**src/rtl/lsu_pkg.sv**
```systemverilog
// rtl/lsu_pkg.sv - shared encodings, state type and defaults for the load/store unit
package lsu_pkg;

   localparam logic [2:0] SZ_B  = 3'b000;
   localparam logic [2:0] SZ_H  = 3'b001;
   localparam logic [2:0] SZ_W  = 3'b010;
   localparam logic [2:0] SZ_BU = 3'b100;
   localparam logic [2:0] SZ_HU = 3'b101;

   localparam int TIMEOUT_DEFAULT = 255;

   typedef enum logic [1:0] {
      ST_IDLE,
      ST_REQ,
      ST_DONE,
      ST_FAULT
   } lsu_state_t;

endpackage

```
**src/rtl/lsu_align.sv**
```systemverilog
// rtl/lsu_align.sv - combinational lane steering: store strobes/replication, load extraction, legality
module lsu_align
   import lsu_pkg::*;
(
   input  logic [2:0]  st_size,
   input  logic [1:0]  st_off,
   input  logic [31:0] store_data,
   input  logic [2:0]  ld_size,
   input  logic [1:0]  ld_off,
   input  logic [31:0] rdata,
   output logic [3:0]  wstrb,
   output logic [31:0] wdata,
   output logic [31:0] load_ext,
   output logic        misaligned,
   output logic        illegal
);

   logic [7:0]  ld_byte;
   logic [15:0] ld_half;

   // Store side works on the live request; byte/half stores also accept the unsigned encodings.
   always_comb begin
      wstrb      = 4'b0000;
      wdata      = store_data;
      misaligned = 1'b0;
      illegal    = 1'b0;
      case (st_size)
         SZ_B, SZ_BU: begin
            wstrb = 4'b0001 << st_off;
            wdata = {4{store_data[7:0]}};
         end
         SZ_H, SZ_HU: begin
            wstrb      = 4'b0011 << {st_off[1], 1'b0};
            wdata      = {2{store_data[15:0]}};
            misaligned = st_off[0];
         end
         SZ_W: begin
            wstrb      = 4'b1111;
            misaligned = (st_off != 2'b00);
         end
         default: illegal = 1'b1;
      endcase
   end

   always_comb begin
      ld_byte = rdata[7:0];
      case (ld_off)
         2'd1:    ld_byte = rdata[15:8];
         2'd2:    ld_byte = rdata[23:16];
         2'd3:    ld_byte = rdata[31:24];
         default: ld_byte = rdata[7:0];
      endcase
      ld_half = ld_off[1] ? rdata[31:16] : rdata[15:0];
   end

   always_comb begin
      load_ext = rdata;
      case (ld_size)
         SZ_B:    load_ext = {{24{ld_byte[7]}}, ld_byte};
         SZ_BU:   load_ext = {24'h0, ld_byte};
         SZ_H:    load_ext = {{16{ld_half[15]}}, ld_half};
         SZ_HU:   load_ext = {16'h0, ld_half};
         default: load_ext = rdata;
      endcase
   end

endmodule

```
**src/rtl/load_store_unit.sv**
```systemverilog
// rtl/load_store_unit.sv - single-outstanding data memory access sequencer with abort on timeout
module load_store_unit
   import lsu_pkg::*;
#(
   parameter int TIMEOUT_CYCLES = TIMEOUT_DEFAULT
) (
   input  logic        clk,
   input  logic        rst,
   input  logic        mem_read,
   input  logic        mem_write,
   input  logic [2:0]  byte_select,
   input  logic [31:0] addr,
   input  logic [31:0] store_data,
   output logic        stall,
   output logic        done,
   output logic [31:0] load_data,
   output logic        fault,
   output logic        dmem_req,
   output logic        dmem_we,
   output logic [31:0] dmem_addr,
   output logic [31:0] dmem_wdata,
   output logic [3:0]  dmem_wstrb,
   input  logic        dmem_ack,
   input  logic [31:0] dmem_rdata
);

   localparam logic [7:0] TO_LAST = 8'(TIMEOUT_CYCLES - 1);

   lsu_state_t  state, state_next;
   logic [7:0]  cnt;
   logic [2:0]  lat_size;
   logic [1:0]  lat_off;
   logic        accept;
   logic        stall_c;
   logic [3:0]  al_wstrb;
   logic [31:0] al_wdata;
   logic [31:0] al_load;
   logic        al_misaligned;
   logic        al_illegal;

   lsu_align u_align (
      .st_size    (byte_select),
      .st_off     (addr[1:0]),
      .store_data (store_data),
      .ld_size    (lat_size),
      .ld_off     (lat_off),
      .rdata      (dmem_rdata),
      .wstrb      (al_wstrb),
      .wdata      (al_wdata),
      .load_ext   (al_load),
      .misaligned (al_misaligned),
      .illegal    (al_illegal)
   );

   always_comb begin
      state_next = state;
      stall_c    = 1'b0;
      accept     = 1'b0;
      case (state)
         ST_IDLE: begin
            if (mem_read || mem_write) begin
               stall_c = 1'b1;
               if ((mem_read && mem_write) || al_illegal || al_misaligned) begin
                  state_next = ST_FAULT;
               end else begin
                  accept     = 1'b1;
                  state_next = ST_REQ;
               end
            end
         end
         ST_REQ: begin
            stall_c = 1'b1;
            if (dmem_ack)
               state_next = ST_DONE;
            else if (cnt >= TO_LAST)
               state_next = ST_FAULT;
         end
         default: state_next = ST_IDLE;
      endcase
   end

   // Reset must silence stall even while the core still presents the old access.
   assign stall = stall_c & ~rst;
   assign done  = (state == ST_DONE);
   assign fault = (state == ST_FAULT);

   always_ff @(posedge clk or posedge rst) begin
      if (rst) begin
         state      <= ST_IDLE;
         cnt        <= 8'h00;
         lat_size   <= 3'b000;
         lat_off    <= 2'b00;
         load_data  <= 32'h0;
         dmem_req   <= 1'b0;
         dmem_we    <= 1'b0;
         dmem_addr  <= 32'h0;
         dmem_wdata <= 32'h0;
         dmem_wstrb <= 4'b0000;
      end else begin
         state    <= state_next;
         dmem_req <= (state_next == ST_REQ);
         if (accept) begin
            lat_size   <= byte_select;
            lat_off    <= addr[1:0];
            dmem_we    <= mem_write;
            dmem_addr  <= {addr[31:2], 2'b00};
            dmem_wdata <= al_wdata;
            dmem_wstrb <= mem_write ? al_wstrb : 4'b0000;
         end
         if (accept)
            cnt <= 8'h00;
         else if (state == ST_REQ && cnt != 8'hFF)
            cnt <= cnt + 8'h01;
         if (state == ST_REQ && dmem_ack && !dmem_we)
            load_data <= al_load;
      end
   end

endmodule
```
**config.mk**
```make
export PLATFORM = ihp-sg13g2
export DESIGN_NAME = load_store_unit
export DESIGN_NICKNAME = d
export VERILOG_FILES = /design/src/rtl/lsu_pkg.sv /design/src/rtl/lsu_align.sv /design/src/rtl/load_store_unit.sv
export SDC_FILE = /design/constraint.sdc
export NUM_CORES = 1
export LEC_CHECK = 0
export BUFFER_PORTS_ARGS = -buffer_cell sg13g2_buf_2
export CAP_MARGIN = 20
export CORE_ASPECT_RATIO = 0.8
export CORE_MARGIN = 20
export CORE_UTILIZATION = 52
export DETAILED_ROUTE_END_ITERATION = 16
export PLACE_DENSITY = 0.84
export SLEW_MARGIN = 10
export SYNTH_ARGS = -nofsm -noshare
export SYNTH_HDL_FRONTEND = slang
export SYNTH_SLANG_ARGS = --single-unit
```
**constraint.sdc**
```tcl
create_clock -name clk -period 2.88 [get_ports clk]
set_input_delay 0.288 -clock clk [delete_from_list [all_inputs] [get_ports clk]]
set_output_delay 0.288 -clock clk [all_outputs]
set_load 0.05 [all_outputs]
```
After elaboration in Yosys (flattened, before gate mapping)
Index checks and enable logic that the tools add are counted.

Add/subtract/negate cells: 1. Magnitude comparators: 1. Eq/ne operators: 15. Shifts and indexed selects: 2. Mux-type cells: 20. Bitwise logic cells: 2. Reductions and logical operators: 16.

Operator list (number): 32-bit one-hot mux with 4 select lines (1); 32-bit one-hot mux with 2 select lines (1); 8-bit one-hot mux with 3 select lines (1); 16-bit two-way mux (1); 8-bit two-way mux (2); 3-bit equality test (second input constant) (4); 4-bit one-hot mux with 3 select lines (1); 8-bit by 1-bit adder with 8-bit output (second input constant) (1); 2-bit equality test (second input constant) (4); 8-bit >= comparator (second input constant) (1); 2-bit two-way mux (4); 8-bit != test (second input constant) (1); 2-bit by 1-bit equality test with 1-bit output (second input constant) (3); 3-bit by 1-bit equality test with 1-bit output (second input constant) (2); 3-bit logical NOT (2); 1-bit two-way mux (5); 5-bit OR reduction (1); 1-bit logical AND (4); 4-bit two-way mux (1); 1-bit one-hot mux with 2 select lines (2); 2-bit one-hot mux with 2 select lines (1); 2-bit nonzero test (2); 2-bit OR reduction (2); 1-bit by 2-bit left shift with 4-bit output (first input constant) (1); other kinds (7) (9).

Register bits: 115. Input port bits: 104. Output and inout port bits: 105. Logic and storage cells: 67.

Depth between registers and ports, before layout
Gate-level depths: netlist of run 1.

Depth in word-level cells: 9. Gate-level depth with buffers: 8. Depth with buffers taken out: 5.

Modules after synthesis
From an unflattened synthesis of run 1, not the netlist that was laid out.

Cells, all modules: 496. Area total of the unflattened synthesis: 10548.3 sq um.

By module, submodules not included: load_store_unit (times used 1, cells each 304, area each 8542.2 sq um); lsu_align (times used 1, cells each 192, area each 2006.1 sq um).

Worst setup path after synthesis of run 1
Ideal clock, no wire load.

Path type: input to register. Start: in byte_select[0]. End: reg dmem_addr[10]. Setup time: 123 ps. Data arrival time: 1179 ps. Data required time: 2757 ps. Path slack: 1578 ps. Stages: 7. Path buffers: 4. Cells stage by stage: buf_8 -> or4_1 -> a221oi_1 -> buf_4 -> buf_16 -> buf_16 -> mux2_1.

Longest elaborated chain between the ends: 8. Elaborated cells on any way between the ends: 14. Those cells by class: eq/ne: 4; mux: 5; reduce/logical: 5.

RTL lines: start, declared (RTL line load_store_unit.sv:11) `input logic [2:0] byte_select,`; 3-bit equality test (tied with other cells) (RTL line lsu_align.sv:27) `case (st_size)`; 5-bit OR reduction (no line); 1-bit two-way mux (RTL line lsu_align.sv:27); 1-bit logical OR (RTL line load_store_unit.sv:63) `if ((mem_read && mem_write) || al_illegal || al_misaligned) begin`; 1-bit logical OR * (RTL line load_store_unit.sv:63); 1-bit two-way mux * (RTL line load_store_unit.sv:63); 1-bit two-way mux * (RTL line load_store_unit.sv:61) `if (mem_read || mem_write) begin`; 1-bit two-way mux * (RTL line load_store_unit.sv:59) `case (state)`; end signal, assigned (RTL line load_store_unit.sv:106) `dmem_addr <= {addr[31:2], 2'b00};`; end, declared (RTL line load_store_unit.sv:20) `output logic [31:0] dmem_addr,`.

Mark *: on every way between the ends. The rest lies on a longest branch, timed or not. A chain may end at the register's enable or synchronous reset.

Worst setup path in the final report of run 1
Start: reg state[0]. End: reg load_data[21].

Longest elaborated chain between the ends: 3.

RTL lines: start, declared (RTL line load_store_unit.sv:29) `lsu_state_t state, state_next;`; start signal, assigned (RTL line load_store_unit.sv:100) `state <= state_next;`; 2-bit by 1-bit equality test with 1-bit output (RTL line load_store_unit.sv:114) `if (state == ST_REQ && dmem_ack && !dmem_we)`; 1-bit logical AND (2 in a row) (RTL line load_store_unit.sv:114); end signal, assigned (RTL line load_store_unit.sv:115) `load_data <= al_load;`; end, declared (RTL line load_store_unit.sv:16) `output logic [31:0] load_data,`.

No other way between the ends.

==> results.ini, run 1 <==
[run_status]
status = complete, but fails checks
failed_checks = max-fanout violations

[grt]
grt_max_degree = 17
grt_pass1_wl_mm = 38.9
grtUsageTotal_pct = 10.4
first_global_vias = 5282
grt_overflow = 0
antenna_found_initial = 0

[worst_setup_path]
slowest_delay_ns = 0.29
cp_max_fo = 8
path_delay_family = simple AND/OR/NAND/NOR gates
path_class = flop to flop
worstPathCellList = nand2b_1, nor3_2, nand3_1, buf_1, buf_1, nand3_1
critPathLaunchType = flop
path_buf_inv = 2
end_kind = flop
cp_data_arrival_time_ns = 1.91
cp.required_ns = 3.11
crit_slowest_cell = nand3_1

[route]
via_per_inst = 6.11
drcViolationCount = 0
drtIter0Drc = 230
ant_nets = 0
wire_per_inst_um = 31.1
wl_mm = 25.7
vias = 5043
drt-pass1-iter-count = 4

[cts]
clk_latency_ns = 0.36
clk_pin_slew_ns = 0.02
cts-htree-levels = 5
cts.sinks = 115
holdBufCountCts = 0
cts_buffer_depth = 3
cts_buffers = 49
cts-root-buf = buf_8
cts_tree = built
cts_setup_buffers = 0
cts.repair.resized = 0

[floorplanning]
coreArea_um2 = 19000
start_util_pct = 54.1
die_x_um = 197
io_pins = 209
dieHeight_um = 166
dieArea_um2 = 32700
tap-cell-count = 0
rows = 32

[synthesis]
synth_seq_cells = 115
synth_common_cells = 115 x dfrbpq_1, 66 x mux2_1, 64 x nand2_1, 43 x o21ai_1, 39 x nand3_1
synth-main-ff-cell = dfrbpq_1
ys_warn_count = 1
synth_area_leader_cell = dfrbpq_1
synthTopCellsByArea = dfrbpq_1 55%, mux2_1 12%, nand2_1 4.5%, o21ai_1 3.8%, nand3_1 3.4%
seq_area_frac_synth_pct = 54.8
syn_inst = 543
yosysTopAreaCellShare_pct = 54.8
synth_cell_type_count = 34
syn_avg_cell_area_um2 = 18.9
syn_area_um2 = 10300
yosysMostFrequentCell = dfrbpq_1

[pwr]
p_leak_uw = 0.456
power_uw = 8520
ir_worst_vdd_mv = 6.83
p_per_area_nw_per_um2 = 628

[timing]
worstMarginPinSlew_ns = 0.486
min_period_over_period_pct = 58.3
rsz0062_at_grt = false
report.final.setup_viol = 0
tns_ns = 0
drv_fanout = 1
fmax_mhz = 596
fin_skew_ns = 0.00589
slew_headroom_pct = 80.6
maxSlewViolCount = 0
period_needed_ns = 1.68
hold_viol = 0

[placed_design]
hpwlAfterDp_mm = 20.3
io_buffers = 206
routabilityCongestion = 0.596

[worst_hold_path]
hp-class = input port to flop

[layout]
diodes = 0
final_nets = 919
syn2layout_area_growth_pct = 32.1
fillers = 836
layout-drive-gt1-share_pct = 31.8

[run]
drv_cap = 0

## metal layers
metal	vias up	routed length, um	part of all wire [%]	track usage [%]
Metal1	2522	-	-	-
Metal2	2378	13500	53	26.2
Metal3	143	11200	44	16.2
Metal4	0	934	3.6	0.509
Metal5	-	0	0	0
## path summary, 6_finish.rpt
check	startpoint	to	slack [ns]	cells after the start
max	state[0]	load_data[21]	1.20	6
min	dmem_ack	state[0]	0.09	2
max reg2reg	state[0]	load_data[21]	1.20	6
min reg2reg	dmem_wstrb[0]	dmem_wstrb[0]	0.28	2
max in group asynchronous	rst	load_data[24]	1.80	5
min in group asynchronous	rst	dmem_wdata[30]	0.31	2
## metrics by stage
| step | hold slack (ns) | instance area [um^2] | setup WS, ns | util [%] | instances |
|---|---|---|---|---|---|
| after floorplan | 0.272 | 10300 | 0.412 | - | 544 |
| after global placement | 0.273 | 12000 | 1.04 | 63.2 | 764 |
| after detailed placement | 0.280 | 12000 | 0.984 | 63.2 | 764 |
| after CTS | 0.0787 | 13600 | 1.22 | 71.5 | 826 |
| after global routing | 0.0827 | 13600 | 1.08 | 71.5 | 826 |
| final | 0.0932 | 13600 | 1.20 | 71.5 | 826 |
## registers in the layout (all words and copies together), names as in the netlist
register / cells
lat_off: 2
dmem_wdata: 32
dmem_req: 1
dmem_addr: 30
load_data: 32
cnt: 8
dmem_wstrb: 4
state: 2
dmem_we: 1
lat_size: 3
## where the power goes
part | switching (uW) | internal [uW] | total (uW)
Sequential | 305 | 3180 | 3480
Combinational | 1830 | 906 | 2730
Clock | 646 | 1660 | 2300
Total | 2780 | 5740 | 8520
## placed cells by master (no fill, tap or decap)
master,instances
buf_2,208
dfrbpq_1,115
mux2_1,66
nand2_1,64
buf_1,58
o21ai_1,43
nand3_1,39
buf_8,33
inv_1,31
a21oi_1,30
a22oi_1,28
nand2b_1,19
buf_16,16
nor2b_1,13
and2_1,12
nor2_1,12
a21o_1,7
nor3_1,6
xnor2_1,4
nand3b_1,3
a221oi_1,2
a21oi_2,2
or2_1,2
nand4_1,2
xor2_1,2
tielo,2
nor2b_2,1
nor2_2,1
nor3_2,1
mux4_1,1
or4_1,1
and3_1,1
inv_2,1
## logic make-up after synthesis
logic type	after synthesis	share of synthesized area, %
DFF	115	54.8
muxes	67	12.0
xor gates and xnor gates	6	0.848
buffers and inverters	65	6.75
and+or+nand+nor	177	14.6
other	1	0.0706
AOI/OAI and AO/OA	112	10.8
## layout make-up
| cell class | instances | area (um^2) | area share [%] |
|---|---|---|---|
| Clock buffer | 49 | 1500 | 11.1 |
| Clock inverter | 13 | 70.8 | 0.521 |
| Inverter | 19 | 105 | 0.775 |
| Multi-Input combinational cell | 362 | 3940 | 29.0 |
| Sequential cell | 115 | 5630 | 41.5 |
| Tie cell | 2 | 14.5 | 0.107 |
| Timing Repair Buffer | 266 | 2310 | 17.0 |
No activity file was read; power rests on OpenSTA's default activity.
==> run 2, diff against run 1 <==
- clock period: 2.88 -> 1.6 ns (I/O delays scaled with it)
==> run 2 against run 1 <==
The run still ends with max-fanout violations unresolved. Design area up 5.8%. Critical path depth rose by 1. Utilization increased by 4.2 points. Global-route usage grew 0.27 points. Count of clock-buffer cells in the layout stayed put. Register-to-register slack lost 0.97 ns. Combinational power up 85%. Flip-flop and latch count unchanged. Critical path type is now input port to flop. Critical endpoint is now dmem_addr[4]. Largest cell class unchanged. Largest power group unchanged. Highest routed layer unchanged.
==> results.ini, run 2 (synthesized netlist as in run 1, its figures left out) <==
[floorplanning]
coreArea_um2 = 19000  ; unchanged
dieArea_um2 = 32700  ; unchanged
dieHeight_um = 166  ; unchanged
start_util_pct = 54.1  ; unchanged
tap-cell-count = 0  ; unchanged
io_pins = 209  ; unchanged
rows = 32  ; unchanged
die_x_um = 197  ; unchanged

[timing]
period_needed_ns = 1.52
min_period_over_period_pct = 95.1
slew_headroom_pct = 81.9  ; +1.2 points
tns_ns = 0  ; unchanged
holdWs_ns = 0.0171  ; -0.0761 ns
fmax_mhz = 657
hold_viol = 0  ; unchanged
rsz0062_at_grt = false
worstMarginPinSlew_ns = 0.455  ; -0.0312 ns
fin_skew_ns = 0.00540  ; -0.000486 ns
report.final.setup_viol = 0  ; unchanged
drv_fanout = 1  ; unchanged
maxSlewViolCount = 0  ; unchanged

[pwr]
seq_power_share_pct = 40.5  ; -0.4 points
power.switching_uw = 5060  ; +82%
p_comb_share_pct = 32.6  ; +0.5 points
clkPwrFrac_pct = 26.9  ; about the same
p_leak_uw = 0.429  ; -6.1%
p_sw_share_pct = 32.7  ; +0.055 points
p_per_area_nw_per_um2 = 1080  ; +72%
intPower_uw = 10400  ; +82%
ir_worst_vdd_mv = 13.5  ; +98%

[route]
drtIter0Drc = 305  ; +33%
wl_mm = 26.2  ; +2.0%
drt-pass1-iter-count = 4  ; unchanged
vias = 5146  ; +2.0%
drcViolationCount = 0  ; unchanged
wire_per_inst_um = 29.7  ; -4.3%
ant_nets = 0  ; unchanged
via_per_inst = 5.85  ; -4.2%

[worst_setup_path]
cp_max_fo = 8  ; unchanged
cp_data_arrival_time_ns = 1.76  ; -0.15 ns
worstPathCellList = dlygate4sd3_1, buf_2, or4_1, a221oi_1, buf_2, buf_1, mux2_1
end_kind = flop
crit_slowest_cell = dlygate4sd3_1
path_class = input port to flop
cp.required_ns = 1.84  ; -1.27 ns
path_buf_inv = 4  ; +2
path_delay_family = buffers and inverters
slowest_delay_ns = 0.37  ; +0.08 ns
path_common_cell = buf_2
critPathLaunchType = input port

[placed_design]
hpwlAfterDp_mm = 20.1  ; -0.89%
dp.cells = 776  ; +1.6%
routabilityCongestion = 0.587  ; -1.5%
io_buffers = 206  ; unchanged

[layout]
top_regs = dmem_wdata x32, load_data x32, dmem_addr x30
syn2layout_area_growth_pct = 39.8
final_common_cell = buf_2
final_cell_mix = 212 x buf_2, 115 x dfrbpq_1, 66 x mux2_1, 65 x buf_1, 64 x nand2_1
final_nets = 973  ; +5.9%
layout-drive-gt1-share_pct = 30.6  ; -1.3 points
final_cells = 880  ; +6.5%
diodes = 0  ; unchanged

[grt]
antenna_found_initial = 0  ; unchanged
grt_overflow = 0  ; unchanged
grt_max_degree = 17  ; unchanged
grt_pass1_wl_mm = 39.9  ; +2.4%
grtUsageTotal_pct = 10.7  ; +0.27 points
grtUsagemetal3_pct = 16.6  ; +0.42 points
busiest_layer = Metal2
grtUsagemetal4_pct = 0.147  ; -0.36 points
gr-usage-metal2_pct = 27.2  ; +1.0 points
first_global_vias = 5502  ; +4.2%

[run]
drv_cap = 0  ; unchanged

[cts]
cts.sinks = 115  ; unchanged
cts_buffer_depth = 3  ; unchanged
cts-htree-levels = 5  ; unchanged
cts-root-buf = buf_8
cts_buffers = 49  ; unchanged
clk_pin_slew_ns = 0.02  ; about the same
cts_tree = built
clk_latency_ns = 0.37  ; about the same
cts_setup_buffers = 0  ; unchanged

[worst_hold_path]
hp-class = input port to flop

[run_status]
failed_checks = max-fanout violations
status = complete, but fails checks

==> run 2: cell count changes in the layout (fill, tap and decap cells not counted), sizes merged <==
cell	previous run	this run
dlygate4sd3	0	42
buf	315	327
==> run 2: worst register-to-register path, stage by stage (launching register included) <==
cell and delay (ns):
dfrbpq_1 0.27, nor2b_2 0.21, nand3b_1 0.28, buf_4 0.18
buf_2 0.13, nand2_1 0.07, nand3_1 0.10
==> run 2: path summary, 6_finish.rpt <==
check	start	end	slack [ns]	cells past startpoint
max	byte_select[2]	dmem_addr[4]	0.08	7
min	dmem_rdata[30]	load_data[30]	0.02	3
max reg2reg	state[0]	load_data[20]	0.23	6
min reg2reg	dmem_wdata[21]	dmem_wdata[21]	0.29	2
max in group asynchronous	rst	load_data[21]	1.03	4
min in group asynchronous	rst	cnt[7]	0.21	3
==> run 2: power by group through the flow <==
| stage | clock network [uW] | logic (uW) | registers (uW) |
|---|---|---|---|
| floorplan | 0 | 1760 | 7990 |
| global placement | 0 | 4870 | 6250 |
| CTS | 4170 | 5030 | 6280 |
| detailed placement | 0 | 4960 | 6290 |
| global route | 4330 | 5330 | 6400 |
| finish | 4160 | 5050 | 6280 |
==> run 2: layout make-up <==
class                           instances  area, um^2
Timing Repair Buffer                  320        3100
Fill cell                             760        4620
Tie cell                                2        14.5
Sequential cell                       115        5630
Multi-Input combinational cell        362        3940
Inverter                               19         107
Clock buffer                           49        1500
Clock inverter                         13        70.8
==> run 2: timing repair <==
item,4_1_cts,5_1_grt
hold buffers,41,1
gates resized for setup,0,0
endpoints found under the hold margin,41,1
==> run 2: layer usage <==
metal   up-vias  routed length [um]
Metal1     2635                   -
Metal3      116               11300
Metal2     2395               14100
Metal4        0                 724
Metal5        -                   0
==> run 2: through the flow <==
step	utilization, %	cell area (um^2)	total power, uW	worst slack [ns]
floorplan	-	10300	9740	0.224
global placement	63.8	12100	11100	0.182
detailed placement	63.8	12100	11300	0.125
CTS	75.6	14400	15500	0.122
global route	75.7	14400	16100	0.0418
finish	75.7	14400	15500	0.0782
==> run 3, diff against run 2 <==
- CORE_MARGIN: 20 -> default
- CORE_UTILIZATION: 52 -> 53
- CTS_BUF_LIST: default -> sg13g2_buf_4 sg13g2_buf_8
- GPL_TIMING_DRIVEN: default -> 1
- PLACE_DENSITY: 0.84 -> 0.85
==> run 3 against run 2 <==
The run still ends with max-fanout violations unresolved. First-iteration DRC count grew 18%. Register-to-register slack hardly changed. Critical path depth stayed put. Worst hold slack improved by 0.019 ns. Setup slack gained 0.15 ns. Die area fell by 6.9%. Design area down 7.1%. Clock skew is 0.0068 ns higher. Global-route usage shrank 0.19 points. Combinational power fell by 3%. Sequential share of layout area grew 3.0 points. Critical path type is now flop to flop. Largest power group unchanged.
==> results.ini, run 3 (synthesized netlist as in run 1, its figures left out) <==
[layout]
final_common_cell = buf_2
final_cells = 840  ; -4.5%
diodes = 0  ; unchanged
layout-drive-gt1-share_pct = 31.7  ; +1.1 points
final_nets = 933  ; -4.1%
top_regs = dmem_wdata x32, load_data x32, dmem_addr x30
final_cell_mix = 209 x buf_2, 115 x dfrbpq_1, 70 x buf_1, 66 x mux2_1, 64 x nand2_1
syn2layout_area_growth_pct = 29.8
fillers = 845  ; +11%

[cts]
holdBufCountCts = 0  ; -100%
cts_buffer_depth = 3  ; unchanged
cts.repair.resized = 0  ; unchanged
cts-htree-levels = 5  ; unchanged
clk_latency_ns = 0.30  ; -0.07 ns
cts-root-buf = buf_8
cts_setup_buffers = 0  ; unchanged
clk_pin_slew_ns = 0.02  ; about the same
cts_buffers = 49  ; unchanged
cts.sinks = 115  ; unchanged
cts_tree = built

[timing]
period_needed_ns = 1.37  ; -0.149 ns
worstMarginPinSlew_ns = 0.277  ; -0.178 ns
fmax_mhz = 728  ; +11%
fin_skew_ns = 0.0122  ; +0.00680 ns
slew_headroom_pct = 89.0  ; +7.1 points
tns_ns = 0  ; unchanged
drv_fanout = 1  ; unchanged
report.final.setup_viol = 0  ; unchanged
holdWs_ns = 0.0358  ; +0.0187 ns
maxSlewViolCount = 0  ; unchanged
rsz0062_at_grt = false
hold_viol = 0  ; unchanged
min_period_over_period_pct = 85.8  ; -9.3 points

[grt]
antenna_found_initial = 0  ; unchanged
grt_max_degree = 17  ; unchanged
first_global_vias = 5222  ; -5.1%
grtUsageTotal_pct = 10.5  ; -0.19 points
grt_overflow = 0  ; unchanged
grt_pass1_wl_mm = 36.8  ; -7.7%

[worst_setup_path]
r2r_setup_slack_ns = 0.23  ; about the same
critPathLaunchType = flop
end_kind = flop
path_delay_family = simple AND/OR/NAND/NOR gates
path_class = flop to flop
path_common_cell = buf_1
worstPathCellList = nor2b_2, nand3b_1, buf_4, buf_1, buf_1, a22oi_1, nand2_1
reg2reg_to = load_data[2]
worstSetupPathDepth = 7  ; unchanged
cp_max_fo = 8  ; unchanged
path_buf_inv = 3  ; -1
cp_data_arrival_time_ns = 1.55  ; -0.21 ns
cp.required_ns = 1.78  ; -0.06 ns
rr_startpoint = state[0]
r2r_cells = 7  ; +1
crit_slowest_cell = dfrbpq_1
slowest_delay_ns = 0.26  ; -0.11 ns

[floorplanning]
coreArea_um2 = 18800  ; -1.2%
io_pins = 209  ; unchanged
dieArea_um2 = 30400  ; -6.9%
die_x_um = 191  ; -3.3%
tap-cell-count = 0  ; unchanged
rows = 32  ; unchanged
start_util_pct = 54.8  ; +0.67 points
dieHeight_um = 160  ; -3.7%

[placed_design]
routabilityCongestion = 0.534  ; -8.9%
dp.cells = 778  ; +0.26%
io_buffers = 206  ; unchanged
hpwlAfterDp_mm = 19.6  ; -2.5%

[pwr]
p_leak_uw = 0.445  ; +3.9%
p_per_area_nw_per_um2 = 1090  ; +0.83%
ir_worst_vdd_mv = 14.8  ; +9.3%

[worst_hold_path]
hp-class = input port to flop
hold_path_end = state[0]
holdPathStages = 2  ; -1
hp-start = dmem_ack

[route]
wl_mm = 24.5  ; -6.4%
drt-pass1-iter-count = 4  ; unchanged
drcViolationCount = 0  ; unchanged
via_per_inst = 5.96  ; +1.9%
drtIter0Drc = 361  ; +18%
ant_nets = 0  ; unchanged
vias = 5006  ; -2.7%
wire_per_inst_um = 29.2  ; -2.0%

[run_status]
failed_checks = max-fanout violations
status = complete, but fails checks

[run]
drv_cap = 0  ; unchanged

[run 3: worst max path at each step]
stage / to / slack (ns) / startpoint
CTS: load_data[2] / 0.22 / state[0]
global placement: dmem_addr[17] / 0.25 / byte_select[0]
global route: load_data[3] / 0.10 / state[0]
detailed placement: dmem_addr[31] / 0.21 / byte_select[0]
finish: load_data[2] / 0.23 / state[0]
floorplan: cnt[0] / 0.22 / rst
[run 3: through the flow]
| stage | util (%) | setup slack, ns | total power, uW | instance area, um^2 |
|---|---|---|---|---|
| after floorplan | - | 0.224 | 9740 | 10300 |
| after global placement | 64.6 | 0.252 | 11100 | 12100 |
| after detailed placement | 64.6 | 0.210 | 11200 | 12100 |
| after CTS | 71.1 | 0.224 | 14500 | 13300 |
| after global routing | 71.1 | 0.105 | 15100 | 13300 |
| final | 71.1 | 0.227 | 14500 | 13300 |
[run 3: power breakdown]
| group | switching [uW] | internal, uW |
|---|---|---|
| clock | 1030 | 2260 |
| combinational | 3260 | 1650 |
| sequential | 574 | 5720 |
| total | 4860 | 9630 |
[run 3: layer usage]
layer,wire (um),GRT usage (%),vias up
Metal3,10500,16.2,113
Metal1,-,-,2553
Metal2,13400,26.8,2335
Metal5,33,0,-
Metal4,539,0.174,5
[run 3: worst register-to-register path: stages (launching register included)]
cell      delay (ns)
dfrbpq_1        0.26
nor2b_2         0.22
nand3b_1        0.16
buf_4           0.13
buf_1           0.15
buf_1           0.14
a22oi_1         0.13
nand2_1         0.07
[run 3: cell type report]
class	count	area, um^2	area share [%]
Sequential cell	115	5630	42.2
Multi-Input combinational cell	362	3940	29.5
Timing Repair Buffer	280	2420	18.1
Clock buffer	49	1160	8.66
Inverter	19	107	0.802
Clock inverter	13	70.8	0.530
Tie cell	2	14.5	0.109
